<file path="src/rtl/drive_cmd_arbiter.sv">
// Drive command arbiter: merges N prioritised, time-limited command
// sources into one valid/ready stream with an emergency-stop override.
module drive_cmd_arbiter #(
    parameter int NUM_SRC     = 3,
    parameter int CMD_W       = 3,
    parameter int SPEED_W     = 2,
    parameter int TIMEOUT_CYC = 50000000,
    parameter int STOP_CMD    = 0,
    parameter int CNT_W       = $clog2(TIMEOUT_CYC + 1),
    parameter int SRC_W       = $clog2(NUM_SRC + 1)
) (
    input  logic                       clk_50,
    input  logic                       reset,
    input  logic [NUM_SRC-1:0]         src_valid,
    input  logic [NUM_SRC*CMD_W-1:0]   src_cmd,
    input  logic [NUM_SRC*SPEED_W-1:0] src_speed,
    input  logic [NUM_SRC-1:0]         src_enable,
    input  logic                       estop,
    output logic [CMD_W-1:0]           out_cmd,
    output logic [SPEED_W-1:0]         out_speed,
    output logic [SRC_W-1:0]           out_src,
    output logic                       out_valid,
    input  logic                       out_ready,
    output logic                       active,
    output logic                       timeout_flag
);

    typedef enum logic {
        IDLE = 1'b0,
        SEND = 1'b1
    } state_t;

    localparam logic [CMD_W-1:0] STOP_V  = CMD_W'(STOP_CMD);
    localparam logic [SRC_W-1:0] NONE_V  = SRC_W'(NUM_SRC);
    localparam logic [CNT_W-1:0] RELOAD  = CNT_W'(TIMEOUT_CYC);
    localparam logic [CNT_W-1:0] CNT_ONE = CNT_W'(1);

    // Per-source freshness and latched command state
    logic [CNT_W-1:0]   cnt_q   [NUM_SRC];
    logic [CNT_W-1:0]   cnt_d   [NUM_SRC];
    logic [CMD_W-1:0]   cmd_q   [NUM_SRC];
    logic [CMD_W-1:0]   cmd_d   [NUM_SRC];
    logic [SPEED_W-1:0] speed_q [NUM_SRC];
    logic [SPEED_W-1:0] speed_d [NUM_SRC];
    logic [NUM_SRC-1:0] live;

    // Current selection
    logic [CMD_W-1:0]   sel_cmd;
    logic [SPEED_W-1:0] sel_speed;
    logic [SRC_W-1:0]   sel_src;
    logic               found;
    logic               expire_hit;

    // Output handshake state
    state_t             state_q, state_d;
    logic [CMD_W-1:0]   out_cmd_q, out_cmd_d;
    logic [SPEED_W-1:0] out_speed_q, out_speed_d;
    logic [SRC_W-1:0]   out_src_q, out_src_d;
    logic [CMD_W-1:0]   last_cmd_q, last_cmd_d;
    logic [SPEED_W-1:0] last_speed_q, last_speed_d;
    logic [SRC_W-1:0]   last_src_q, last_src_d;
    logic               tflag_q;

    // A source is live while its freshness counter is nonzero
    always_comb begin
        for (int i = 0; i < NUM_SRC; i++) begin
            live[i] = (cnt_q[i] != '0);
        end
    end

    // Capture on strobe (reload wins over expiry), otherwise count down
    always_comb begin
        for (int i = 0; i < NUM_SRC; i++) begin
            cnt_d[i]   = cnt_q[i];
            cmd_d[i]   = cmd_q[i];
            speed_d[i] = speed_q[i];
            if (src_valid[i]) begin
                cnt_d[i]   = RELOAD;
                cmd_d[i]   = src_cmd[i*CMD_W +: CMD_W];
                speed_d[i] = src_speed[i*SPEED_W +: SPEED_W];
            end else if (live[i]) begin
                cnt_d[i] = cnt_q[i] - CNT_ONE;
            end
        end
    end

    // Freshness counters and latched commands
    always_ff @(posedge clk_50 or posedge reset) begin
        if (reset) begin
            for (int i = 0; i < NUM_SRC; i++) begin
                cnt_q[i]   <= '0;
                cmd_q[i]   <= '0;
                speed_q[i] <= '0;
            end
        end else begin
            for (int i = 0; i < NUM_SRC; i++) begin
                cnt_q[i]   <= cnt_d[i];
                cmd_q[i]   <= cmd_d[i];
                speed_q[i] <= speed_d[i];
            end
        end
    end

    // Fixed-priority pick of the lowest live, enabled source
    always_comb begin
        sel_cmd   = STOP_V;
        sel_speed = '0;
        sel_src   = NONE_V;
        found     = 1'b0;
        if (!estop) begin
            for (int i = 0; i < NUM_SRC; i++) begin
                if (!found && live[i] && src_enable[i]) begin
                    found     = 1'b1;
                    sel_cmd   = cmd_q[i];
                    sel_speed = speed_q[i];
                    sel_src   = SRC_W'(i);
                end
            end
        end
    end

    // Selected source is about to expire at the next edge
    always_comb begin
        expire_hit = 1'b0;
        for (int i = 0; i < NUM_SRC; i++) begin
            if (sel_src == SRC_W'(i) && cnt_q[i] == CNT_ONE
                && !src_valid[i]) begin
                expire_hit = 1'b1;
            end
        end
    end

    // Timeout pulse lands in the cycle the selected source turns stale
    always_ff @(posedge clk_50 or posedge reset) begin
        if (reset) begin
            tflag_q <= 1'b0;
        end else begin
            tflag_q <= expire_hit;
        end
    end

    // Output FSM: launch on selection change, hold until accepted
    always_comb begin
        state_d      = state_q;
        out_cmd_d    = out_cmd_q;
        out_speed_d  = out_speed_q;
        out_src_d    = out_src_q;
        last_cmd_d   = last_cmd_q;
        last_speed_d = last_speed_q;
        last_src_d   = last_src_q;
        unique case (state_q)
            IDLE: begin
                if ({sel_cmd, sel_speed, sel_src} !=
                    {last_cmd_q, last_speed_q, last_src_q}) begin
                    out_cmd_d   = sel_cmd;
                    out_speed_d = sel_speed;
                    out_src_d   = sel_src;
                    state_d     = SEND;
                end
            end
            SEND: begin
                if (out_ready) begin
                    last_cmd_d   = out_cmd_q;
                    last_speed_d = out_speed_q;
                    last_src_d   = out_src_q;
                    state_d      = IDLE;
                end
            end
            default: state_d = IDLE;
        endcase
    end

    // Output FSM registers; reset discards any pending transfer
    always_ff @(posedge clk_50 or posedge reset) begin
        if (reset) begin
            state_q      <= IDLE;
            out_cmd_q    <= STOP_V;
            out_speed_q  <= '0;
            out_src_q    <= NONE_V;
            last_cmd_q   <= STOP_V;
            last_speed_q <= '0;
            last_src_q   <= NONE_V;
        end else begin
            state_q      <= state_d;
            out_cmd_q    <= out_cmd_d;
            out_speed_q  <= out_speed_d;
            out_src_q    <= out_src_d;
            last_cmd_q   <= last_cmd_d;
            last_speed_q <= last_speed_d;
            last_src_q   <= last_src_d;
        end
    end

    assign out_cmd      = out_cmd_q;
    assign out_speed    = out_speed_q;
    assign out_src      = out_src_q;
    assign out_valid    = (state_q == SEND);
    assign active       = (sel_src != NONE_V);
    assign timeout_flag = tflag_q;

endmodule

</file>
<file path="config.mk">
export PLATFORM = ihp-sg13g2
export DESIGN_NAME = drive_cmd_arbiter
export DESIGN_NICKNAME = d
export VERILOG_FILES = /design/src/rtl/drive_cmd_arbiter.sv
export SDC_FILE = /design/constraint.sdc
export NUM_CORES = 1
export LEC_CHECK = 0
export BUFFER_PORTS_ARGS = -buffer_cell sg13g2_buf_2
export CORE_ASPECT_RATIO = 1.4
export CORE_MARGIN = 20
export CORE_UTILIZATION = 43
export DETAILED_ROUTE_END_ITERATION = 8
export PLACE_DENSITY = 0.65
export SLEW_MARGIN = 20
export SYNTH_ARGS = -nofsm -noshare
export SYNTH_HDL_FRONTEND = slang
export SYNTH_SLANG_ARGS = --single-unit
export TNS_END_PERCENT = 50
</file>
<file path="constraint.sdc">
create_clock -name clk_50 -period 3.1 [get_ports clk_50]
set_input_delay 0.465 -clock clk_50 [delete_from_list [all_inputs] [get_ports clk_50]]
set_output_delay 0.465 -clock clk_50 [all_outputs]
set_load 0.02 [all_outputs]
</file>
; Word level (Yosys, flattened, before mapping)
; Index checks and enable logic that the tools add are counted.
[totals]
elab_cells = 81
ff_bits = 109
inputBits = 25
[op_classes]
reduce_logical = 25
n_eq_ne = 7
n_addsub = 3
bitwise_logic = 1
n_mux = 28
[op_table]
columns = op, count
row1 = $mux 26, 6
row2 = $eq 26x1->1 const B, 3
row3 = $reduce_bool 26->1, 3
row4 = $sub 26x1->26 const B, 3
row5 = $mux 2, 8
row6 = $mux 3, 4
row7 = $logic_and 1x1->1, 11
row8 = $mux 1, 9
row9 = $ne 7x7->1, 1
row10 = $reduce_bool 2->1, 3
row11 = $logic_not 1->1, 5
row12 = $reduce_and 2->1, 2
row13 = $eq 2x1->1 const B, 1
row14 = $eq 2x2->1 const B, 1
row15 = $logic_not 2->1, 1
row16 = $ne 2x2->1 const B, 1
row17 = $pmux 1 s2, 1
row18 = $not 1->1, 1

; Logic depth before layout (Yosys ltp)
; Gate-level depths: netlist of the first run.
[logic_depth]
word_depth = 20
mapped_depth = 11
ltp_nobuf = 9

; Least setup slack after synthesis of the first run
; No wires, ideal clock.
[synth_timing]
path_kind = register -> register
start = register cnt_q[68] in the netlist's numbering
end = register out_cmd_q[2], in the netlist out_cmd[2]
synth_period_minus_slack_ps = 2002
stages_incl_launch_ff = 12
slack_ps = 1098
t_arrival_ps = 1879
path_buffers = 2
required_ps = 2978
path_cell_list = dfrbpq_1 > or4_2 > or4_1 > buf_4 > or3_1 > buf_4 > a221oi_1 > nor3_2 > and4_1 > or3_2 > a21oi_2 > mux2_1
[synth_via]
elab_chain_len = 16
word_cells_on_any_way = 26
cone_classes = 1 x eq/ne / 16 x mux / 9 x reduce/logical
[synth_rtl]
columns = element, line
row1 = "start, declared", 39  ; logic [CNT_W-1:0] cnt_q [NUM_SRC];
row2 = "start signal, assigned by index", 97  ; cnt_q[i] <= cnt_d[i];
row3 = $reduce_bool 26->1 *, 67  ; live[i] = (cnt_q[i] != '0);
row4 = $logic_and 1x1->1 *, 112  ; if (!found && live[i] && src_enable[i]) begin
row5 = $mux 1, 112
row6 = $mux 1, 110  ; if (!estop) begin
row7 = $logic_not 1->1, 112
row8 = $logic_and 1x1->1 (2 in a row), 112
row9 = $mux 1, 112
row10 = $mux 1, 110
row11 = $logic_not 1->1, 112
row12 = $logic_and 1x1->1 (2 in a row), 112
row13 = $mux 2 or $mux 3 (tied branches), 112
row14 = $mux 2 or $mux 3 (tied branches), 110
row15 = $ne 7x7->1, 153  ; if ({sel_cmd, sel_speed, sel_src} !=
row16 = $reduce_and 2->1 (no source line), --
row17 = "end signal, assigned", 185  ; out_cmd_q <= out_cmd_d;
row18 = "end, declared", 56  ; logic [CMD_W-1:0] out_cmd_q, out_cmd_d;
; Every way passes the cells marked *; elsewhere a longest branch is shown, timed or not. The select of a mux whose other input is x is not followed.
; A chain may end at the register's enable or synchronous reset.

; Final worst setup path of the first run
[layout_timing]
start = register cnt_q[68] in the netlist's numbering
end = output port active
[layout_via]
elab_chain_len = 15
word_cells_on_any_way = 17
cone_classes = 1 x eq/ne / 8 x mux / 8 x reduce/logical
[layout_rtl]
columns = element, line
row1 = $reduce_bool 26->1 *, 67
row2 = $logic_and 1x1->1 *, 112
row3 = $mux 1, 112
row4 = $mux 1, 110
row5 = $logic_not 1->1, 112
row6 = $logic_and 1x1->1 (2 in a row), 112
row7 = $mux 1, 112
row8 = $mux 1, 110
row9 = $logic_not 1->1, 112
row10 = $logic_and 1x1->1 (2 in a row), 112
row11 = $mux 2 *, 112
row12 = $mux 2 *, 110
row13 = $ne 2x2->1 *, 198  ; assign active = (sel_src != NONE_V);
row14 = "end, declared", 24  ; output logic active,
; Marks and branches as above.

==> run_results.csv, run 1 <==
group,metric,value,unit
power,design_power_total,3.73,mW
die,floorplan.die.height,220,um
run_status,outcome,"finished, violations left",
critical_path,timing.critical_path.buf_inv,1,
clock_tree,tritoncts,"built",
timing,final.setup_skew,10.2,ps
timing,max_slew.worst_pin.slew,414,ps
die,placeable_core_area,22900,um^2
timing,max_freq,0.446,GHz
synthesis,ff_latch_count_synth,109,
finish,syn2layout_area_growth,10.2,%
critical_path,setup.worst_path.class,"reg2out",
power,netSwitchingFraction,18.8,%
run_status,violations,"max-fanout violations",
clock_tree,ctsRootBufferMaster,"sg13g2_buf_8",
placement,gpl.final_weighted_congestion,0.510,
finish,drive_gt1_share,11.0,%
synthesis,synthesis.area,10000,um^2
synthesis,post_synth_inst_count,557,
synthesis,synth-seq-area-share,53.4,%
critical_path,worstPathArrival,1780,ps
critical_path,crit-reg2reg-launch,"cnt_q[68]",
clock_tree,latest_clock_arrival_within_the_worst_skew_pair,300,ps
finish,insertedDiodeCount,0,
critical_path,startpoint_type,"register",
clock_tree,cts-root-to-sink-buffers,2,
detailed_routing,detail_route.wl_per_cell,26.1,um
grt,grt_first_pass_wirelength,26500,um
synthesis,synthesis.yosys.warnings,1,
power,power.combinational.fraction,10.8,%
timing,timing.final.setup_violations,0,
die,taps,0,
critical_path,critical_path.reg2reg.endpoint,"out_speed[0]",
timing,grt_setup_unrepaired,"false",
synthesis,syn-num-nets,582,
synthesis,yosysMostFrequentCell,"sg13g2_dfrbpq_1",
detailed_routing,drt.antenna.violating_nets,0,
grt,aggregate_global_route_resource_usage,6.15,%
critical_path,critical_path.endpoint_type,"output pin",
critical_path,r2r_cells,9,
finish,post-route-cell-area,11000,um^2
synthesis,synth.top_cells.by_count,"sg13g2_dfrbpq_1 (109), sg13g2_nor2_1 (54), sg13g2_nand2_1 (45)",
hold_path,holdPathStages,1,
power,share_seq_of_total_power,58.0,%
die,dieWidth,169,um
timing,worst_slew_margin_rel,83.5,%
synthesis,netlist_top_cells_area,"sg13g2_dfrbpq_1 (53%), sg13g2_mux2_1 (4.5%), sg13g2_nor2_1 (3.9%)",
die,floorplan.io_pins,35,
clock_tree,cts_inserted_buffers,17,
grt,number_of_global_route_vias_before_repair,4180,
placement,post_dp_cell_area,10200,um^2
clock_tree,clock-sinks,109,
die,num_rows,47,
run,maxCapViolCount,0,
detailed_routing,route.metal3.wl,6940,um
grt,grt_remaining_overflow,0,
hold_path,beginning_of_the_worst_hold_path,"cnt_q[52]",
hold_path,hold_path_class,"reg2reg",
timing,final.period_utilization,72.3,%
detailed_routing,detail_route.wirelength.metal2,8830,um
finish,final_layout_net_count,640,
critical_path,required,2630,ps
die,die_area,37200,um^2
placement,port_buffers,34,
grt,grt_antenna_before_repair,0,
critical_path,slowest_stage,"sg13g2_or4_2",
synthesis,post_synth.cell_area_avg,17.9,um^2
critical_path,cp_top_family,"simple AND/OR/NAND/NOR gates",
critical_path,path_max_fanout,8,
finish,fin_cells,616,
die,start_util,43.7,%
timing,hold_viol_final,0,
timing,number_of_max_fanout_violations_in_the_final_report,1,
clock_tree,ctsHoldBuffers,0,
clock_tree,ctsResizeCount,0,
detailed_routing,drc_violation_count_after_routing,0,
clock_tree,cts-htree-levels,4,
critical_path,ff2ff_setup_slack,860,ps
power,power.density,339,nW/um^2
grt,grt_start_max_net_pins,17,
power,share_clk_of_total_power,31.2,%
synthesis,synth-main-ff-cell,"sg13g2_dfrbpq_1",
detailed_routing,postRouteWirelength,16100,um
power,vdd_drop_max,13.8,mV
synthesis,yosysUniqueCellTypes,38,
detailed_routing,drt-pass1-iter-count,4,
power,leakage,801,nW
clock_tree,cts_setup_buffers,0,
detailed_routing,vias,4013,
hold_path,worst_hold_path.endpoint,"cnt_q[52]",
placement,place.detailed.instances,596,
placement,detailedPlacementHpwl,12400,um
timing,timing.final.max_slew_violations,0,
synthesis,yosys.area.top_type_share,53.4,%
timing,tns,0,ps
detailed_routing,wl_metal4,275,um
clock_tree,clk_pin_slew,30,ps
critical_path,list_of_cells_traversed_by_the_critical_path,"or4_2, or4_1, nor3_2, nor2_2, nor2_1, a21oi_1, buf_2",
synthesis,yosys.area.top_type,"sg13g2_dfrbpq_1",
power,internal-power,3.03,mW
timing,finalCriticalPeriod,2240,ps
critical_path,cp_slowest_stage_delay,280,ps
timing,finalHoldWorstSlack,294,ps
power,switchingPower,701,uW
finish,fillCellCount,1310,
detailed_routing,drt-initial-drc-count,137,
detailed_routing,via_per_inst,6.51,
[power groups by stage]
stage / registers [mW] / logic (mW) / clock network (mW)
after CTS: 2.17 / 0.406 / 1.18
final: 2.16 / 0.402 / 1.17
after global placement: 2.18 / 0.389 / 0
after global routing: 2.18 / 0.450 / 1.23
after detailed placement: 2.18 / 0.400 / 0
after floorplan: 2.17 / 0.302 / 0
[routing by layer]
metal | share of wire [%] | GRT usage, %
Metal2 | 55 | 15.9
Metal3 | 43 | 9.38
Metal4 | 1.7 | 0.0986
Metal5 | 0 | 0
[metrics by stage]
step | setup slack [ps] | utilization, %
2_1_floorplan | 555 | -
3_3_place_gp | 984 | 44.8
5_1_grt | 669 | 48.2
3_5_place_dp | 868 | 44.8
6_report | 859 | 48.2
4_1_cts | 848 | 48.2
[cells in the final DEF, fill, tap and decap left out, drive strengths merged, types with 15 or more instances in the layout]
cell    count
a21oi      34
buf        83
dfrbpq    109
inv        27
mux2       25
nand2      46
nand2b     18
nor2       55
nor3       33
nor4       25
o21ai      27
or3        15
xnor2      24
[how the worst max path moves through the flow]
| stage | start | to | slack (ps) | cells past startpoint |
|---|---|---|---|---|
| after global placement | cnt_q[68] | out_speed[0] | 980 | 9 |
| final | cnt_q[68] | active | 860 | 7 |
| after global routing | cnt_q[64] | active | 670 | 7 |
| after CTS | cnt_q[68] | active | 850 | 7 |
| after floorplan | reset | cmd_q[0] | 560 | 1 |
| after detailed placement | cnt_q[68] | out_speed[0] | 870 | 9 |
[flip-flops by register name (all words and copies together), names as in the netlist]
signal / flops
cmd_q: 9
cnt_q: 78
last_cmd_q: 3
last_speed_q: 2
last_src_q: 2
out_cmd: 3
out_speed: 2
out_src: 2
out_valid: 1
speed_q: 6
timeout_flag: 1
[cells by family after synthesis]
kind of cell    Yosys count  share of synthesized area (%)
simple gates            260                           25.0
flops                   109                           53.4
compound gates           74                           7.33
buf+inv                  51                           4.19
xor+xnor                 38                           5.52
mux                      25                           4.54
[cell type report]
type	count	area (um^2)	share of cell area, %
clock inverter	3	16.3	0.148
sequential	109	5340	48.5
inverter	24	131	1.19
multi-input combinational	397	4240	38.5
clock buffer	17	749	6.80
timing repair buffer	66	541	4.91
Power figures use the tool's default switching activity.
==> run 2: changes to the inputs <==
- clock period: 3.1 -> 2.1 ns (I/O delays scaled with it)
==> run 2 against run 1 <==
Compared with the run above:
- the flow still finishes with violations (max-fanout violations)
- global-route usage is 0.17 points higher
- non-clock buffer count grew 30
- die area did not move
- critical path depth grew 4
- first-iteration DRC count increased by 55%
- worst setup slack worse by 760 ps
- sequential cell count unchanged
==> run_results.csv, run 2 (synthesis results as in run 1) <==
group,metric,value,unit
grt,aggregate_global_route_resource_usage,6.32,%
critical_path,ff2ff_setup_slack,100,ps
placement,port_buffers,34,
finish,layout_common_cells,"sg13g2_dfrbpq_1 (109), sg13g2_nor2_1 (54), sg13g2_buf_1 (53)",
timing,finalCriticalPeriod,2000,ps
power,leakage,785,nW
critical_path,path_max_fanout,7,
clock_tree,cts_inserted_buffers,17,
clock_tree,cts-htree-levels,4,
grt,gr-usage-metal3,9.43,%
timing,hold_viol_final,0,
detailed_routing,drc_violation_count_after_routing,0,
detailed_routing,drt-pass1-iter-count,5,
clock_tree,ctsRootBufferMaster,"sg13g2_buf_8",
die,placeable_core_area,22900,um^2
finish,fillCellCount,1300,
clock_tree,cts-root-to-sink-buffers,2,
run,maxCapViolCount,0,
run_status,outcome,"finished, violations left",
hold_path,holdPathStages,3,
finish,registers.top_by_ff_count,"cnt_q",
detailed_routing,vias,4229,
clock_tree,tritoncts,"built",
clock_tree,ctsHoldBuffers,0,
clock_tree,latest_clock_arrival_within_the_worst_skew_pair,300,ps
power,power.density,490,nW/um^2
finish,final_common_cell,"sg13g2_dfrbpq_1",
clock_tree,clock-sinks,109,
finish,insertedDiodeCount,0,
detailed_routing,drt-initial-drc-count,213,
die,num_rows,47,
finish,multi_input_area,4260,um^2
placement,place.detailed.instances,613,
die,die_area,37200,um^2
timing,max_freq,0.499,GHz
die,dieWidth,169,um
critical_path,critical_path.reg2reg.endpoint,"out_speed[0]",
grt,grtUsagemetal2,16.7,%
hold_path,hold_path_class,"in2reg",
critical_path,required,2280,ps
grt,globalRoutemetal4Util,0,%
placement,gpl.final_weighted_congestion,0.508,
detailed_routing,drt.antenna.violating_nets,0,
clock_tree,clk_pin_slew,30,ps
finish,utilization,49.4,%
timing,setup_ws,96.0,ps
finish,syn2layout_area_growth,12.9,%
timing,worst_slew_margin_rel,84.9,%
placement,detailedPlacementHpwl,12900,um
die,floorplan.io_pins,35,
grt,grt_start_max_net_pins,17,
grt,grt_most_used_layer,"Metal2",
hold_path,beginning_of_the_worst_hold_path,"src_speed[0]",
die,start_util,43.7,%
timing,timing.final.max_slew_violations,0,
finish,final_layout_net_count,670,
grt,number_of_global_route_vias_before_repair,4309,
die,taps,0,
timing,final.period_utilization,95.4,%
critical_path,crit-reg2reg-launch,"cnt_q[72]",
finish,number_of_flip_flops_under_the_largest_register_name,78,
run_status,violations,"max-fanout violations",
timing,timing.final.setup_violations,0,
placement,placement.setup.worst_slack,-87.5,ps
timing,final.setup_skew,2.97,ps
die,floorplan.die.height,220,um
detailed_routing,postRouteWirelength,16500,um
grt,grt_first_pass_wirelength,27200,um
detailed_routing,via_per_inst,6.55,
finish,seqCellArea,5340,um^2
grt,grt_antenna_before_repair,0,
critical_path,setup.worst_path.class,"reg2reg",
finish,fin_cells,646,
timing,max_slew.worst_pin.slew,379,ps
critical_path,worstPathArrival,2180,ps
finish,reg_top3,"cnt_q x78, cmd_q x9, speed_q x6",
hold_path,worst_hold_path.endpoint,"speed_q[4]",
power,vdd_drop_max,18.5,mV
grt,grt_remaining_overflow,0,
timing,number_of_max_fanout_violations_in_the_final_report,1,
finish,drive_gt1_share,12.7,%
critical_path,startpoint_type,"register",
detailed_routing,detail_route.wl_per_cell,25.6,um
critical_path,r2r_cells,11,
critical_path,critical_path.endpoint_type,"register",
timing,finalHoldWorstSlack,200,ps
-- run 2: cell count changes in the layout (fill, tap and decap cells not counted), sizes merged --
cell	before	now
buf	83	113
-- run 2: worst max path at each step --
| stage | slack (ps) | to | cells after the start | start |
|---|---|---|---|---|
| CTS | 40 | out_speed[0] | 10 | cnt_q[48] |
| global route | -4 | out_speed[0] | 12 | cnt_q[48] |
| global placement | 0.1 | out_cmd[2] | 9 | cnt_q[69] |
| finish | 100 | out_speed[0] | 11 | cnt_q[72] |
| detailed placement | -90 | out_speed[0] | 9 | cnt_q[69] |
| floorplan | 100 | out_cmd[2] | 11 | cnt_q[68] |
-- run 2: cell type report --
cell class,instances,share of cell area (%)
Sequential cell,109,47.3
Inverter,24,1.17
Clock buffer,17,6.64
Timing Repair Buffer,96,6.99
Clock inverter,3,0.145
Multi-Input combinational cell,397,37.8
-- run 2: stage by stage --
| stage | TNS, ps | power (mW) | instance area [um^2] |
|---|---|---|---|
| 6_report | 0 | 5.53 | 11300 |
| 2_1_floorplan | 0 | 3.63 | 10000 |
| 3_5_place_dp | -519 | 3.82 | 10400 |
| 4_1_cts | 0 | 5.57 | 11200 |
| 3_3_place_gp | 0 | 3.79 | 10400 |
| 5_1_grt | -3.68 | 5.73 | 11300 |
-- run 2: what timing repair did --
action,in CTS,in global routing
gates resized for setup,0,5
endpoints found under the setup margin,7,7
pin swaps,3,8
cloned,0,0
setup buffers,5,8
-- run 2: critical path, stage by stage (launching register included) --
cell,delay [ps]
sg13g2_dfrbpq_1,200
sg13g2_or4_1,240
sg13g2_or4_1,220
sg13g2_or3_2,220
sg13g2_a221oi_1,170
sg13g2_buf_2,130
sg13g2_nor3_2,50
sg13g2_and4_1,110
sg13g2_or3_2,190
sg13g2_a21oi_2,90
sg13g2_buf_8,100
sg13g2_mux2_1,160
-- run 2: power by group --
| part | switching [mW] | internal [mW] |
|---|---|---|
| registers | 0.142 | 3.05 |
| logic | 0.322 | 0.300 |
| clock network | 0.575 | 1.14 |
| total | 1.04 | 4.49 |
-- run 2: routing by layer --
layer	vias up	wire (um)
Metal5	-	0
Metal4	0	437
Metal3	79	7180
Metal2	1952	8890
Metal1	2198	-
==> run 3: changes to the inputs <==
- CORE_ASPECT_RATIO: 1.4 -> not set
- GPL_ROUTABILITY_DRIVEN: not set -> 0
==> run 3 against run 2 <==
Compared with the run above:
- the flow still finishes with violations (max-fanout violations)
- register-to-register slack lost 30 ps
- die area shrank 0.46%
- worst hold slack lost 17 ps
- sequential share of layout area shrank 0.20 points
- clock-buffer cell count is the same
- maximum frequency shrank 1.6%
- worst setup slack lost 33 ps
- total power grew 0.32%
- non-clock buffer count is the same
- sequential power is essentially flat
- final cell count is the same
- largest cell class unchanged
- largest power group unchanged
- highest routed layer unchanged
==> run_results.csv, run 3 (synthesis results as in run 1) <==
group,metric,value,unit
detailed_routing,route.metal3.wl,7300,um
grt,aggregate_global_route_resource_usage,6.22,%
grt,number_of_global_route_vias_before_repair,4388,
placement,detailedPlacementHpwl,12600,um
die,num_rows,39,
detailed_routing,drc_violation_count_after_routing,0,
clock_tree,cts-root-to-sink-buffers,2,
clock_tree,clk_pin_slew,30,ps
power,vdd_drop_max,5.79,mV
finish,registers.top_by_ff_count,"cnt_q",
critical_path,r2r_cells,11,
timing,final.period_utilization,97.0,%
timing,finalHoldWorstSlack,183,ps
grt,grt_remaining_overflow,0,
run_status,violations,"max-fanout violations",
critical_path,critical_path.endpoint_type,"register",
clock_tree,cts-htree-levels,4,
clock_tree,clock-sinks,109,
detailed_routing,detail_route.wl_per_cell,26.1,um
die,dieWidth,192,um
die,floorplan.io_pins,35,
critical_path,setup.worst_path.end,"out_src[1]",
timing,max_slew.worst_pin.slew,327,ps
critical_path,worstPathArrival,2220,ps
die,floorplan.die.height,192,um
critical_path,setup.worst_path.class,"reg2reg",
clock_tree,cts_inserted_buffers,17,
die,start_util,44.6,%
power,design_power_total,5.55,mW
critical_path,crit-reg2reg-launch,"cnt_q[72]",
clock_tree,ctsRootBufferMaster,"sg13g2_buf_8",
detailed_routing,via_per_inst,6.50,
critical_path,startpoint_type,"register",
power,power.density,489,nW/um^2
run,maxCapViolCount,0,
die,taps,0,
timing,max_freq,0.491,GHz
detailed_routing,drt-initial-drc-count,151,
finish,utilization,50.6,%
detailed_routing,wl_metal4,306,um
finish,final_layout_net_count,670,
timing,timing.final.max_slew_violations,0,
timing,hold_viol_final,0,
hold_path,hold_path_class,"in2reg",
critical_path,start_point_of_the_critical_path,"cnt_q[72]",
finish,fin_cells,646,
die,die_area,37000,um^2
clock_tree,latest_clock_arrival_within_the_worst_skew_pair,300,ps
timing,timing.final.setup_violations,0,
detailed_routing,detail_route.wirelength.metal2,9250,um
finish,drive_gt1_share,13.6,%
timing,worst_slew_margin_rel,87.0,%
clock_tree,ctsHoldBuffers,0,
placement,place.detailed.instances,611,
timing,final.setup_skew,5.49,ps
grt,grt_first_pass_wirelength,26900,um
power,leakage,760,nW
timing,number_of_max_fanout_violations_in_the_final_report,1,
grt,grt_antenna_before_repair,0,
run_status,outcome,"finished, violations left",
finish,syn2layout_area_growth,13.5,%
finish,insertedDiodeCount,0,
timing,finalCriticalPeriod,2040,ps
grt,grt_start_max_net_pins,17,
placement,port_buffers,34,
timing,tns,0,ps
clock_tree,tritoncts,"built",
critical_path,critical_path.reg2reg.endpoint,"out_src[1]",
critical_path,required,2280,ps
detailed_routing,drt-pass1-iter-count,4,
finish,layout_common_cells,"sg13g2_dfrbpq_1 (107), sg13g2_nor2_1 (54), sg13g2_buf_1 (53)",
critical_path,path_max_fanout,6,
finish,reg_top3,"cnt_q x78, cmd_q x9, speed_q x6",
detailed_routing,drt.antenna.violating_nets,0,
detailed_routing,postRouteWirelength,16900,um
finish,final_common_cell,"sg13g2_dfrbpq_1",
detailed_routing,vias,4201,
critical_path,ff2ff_setup_slack,60,ps
die,placeable_core_area,22400,um^2
finish,number_of_flip_flops_under_the_largest_register_name,78,
run 3: cell count changes in the layout (fill, tap and decap cells not counted), moves of 2 or more:
cell,previous run,this run
sg13g2_dfrbpq_1,109,107
sg13g2_nor3_2,2,4
sg13g2_nor4_2,10,12
sg13g2_dfrbpq_2,0,2
sg13g2_nor4_1,15,13
sg13g2_nor3_1,31,29
run 3: worst min-delay path by stage:
stage,start,to,cells after the start
after global routing,src_cmd[2],cmd_q[8],3
after floorplan,cmd_q[8],cmd_q[8],2
after CTS,src_speed[1],speed_q[5],3
after detailed placement,cnt_q[52],cnt_q[52],1
final,src_speed[1],speed_q[5],3
after global placement,cnt_q[15],cnt_q[15],2
run 3: layer usage:
layer   global-route usage, %  vias to the layer above  part of all wire [%]
Metal5                      0                        -                     0
Metal4                      0                        0                   1.8
Metal3                   10.0                       56                    43
Metal2                   15.5                     1946                    55
Metal1                      -                     2199                     -
run 3: repair_timing:
| action | CTS | global route |
|---|---|---|
| pin swaps | 1 | 15 |
| gates cloned | 0 | 0 |
| setup buffers | 2 | 13 |
| gates resized for setup | 0 | 14 |
| endpoints found under the setup margin | 7 | 8 |
run 3: area by class of cell:
type / count / area (um^2)
fillers: 1243 / 11100
flip-flops and latches: 109 / 5340
multi-input cells: 397 / 4300
repair buffers: 96 / 804
clock buffers: 17 / 749
inverters: 24 / 132
clock inverters: 3 / 16.3
run 3: stage by stage:
step	instance area, um^2	worst slack [ps]
global route	11300	-28.5
finish	11300	63.0
floorplan	10000	98.3
CTS	11200	37.0
global placement	10400	51.1
detailed placement	10400	-12.3
run 3: worst max-delay path: stages, from the launching register on:
cell and delay, ps:
sg13g2_dfrbpq_1 200, sg13g2_or4_1 240, sg13g2_or4_1 260, sg13g2_or3_1 200, sg13g2_a221oi_1 160, sg13g2_buf_2 120, sg13g2_nor3_2 60, sg13g2_and4_1 110
sg13g2_or3_2 190, sg13g2_a21oi_2 110, sg13g2_buf_8 110, sg13g2_mux2_1 160
run 3: power breakdown:
part	internal [mW]	switching [mW]
sequential	3.05	0.153
clock	1.14	0.575
combinational	0.301	0.327
total	4.49	1.06
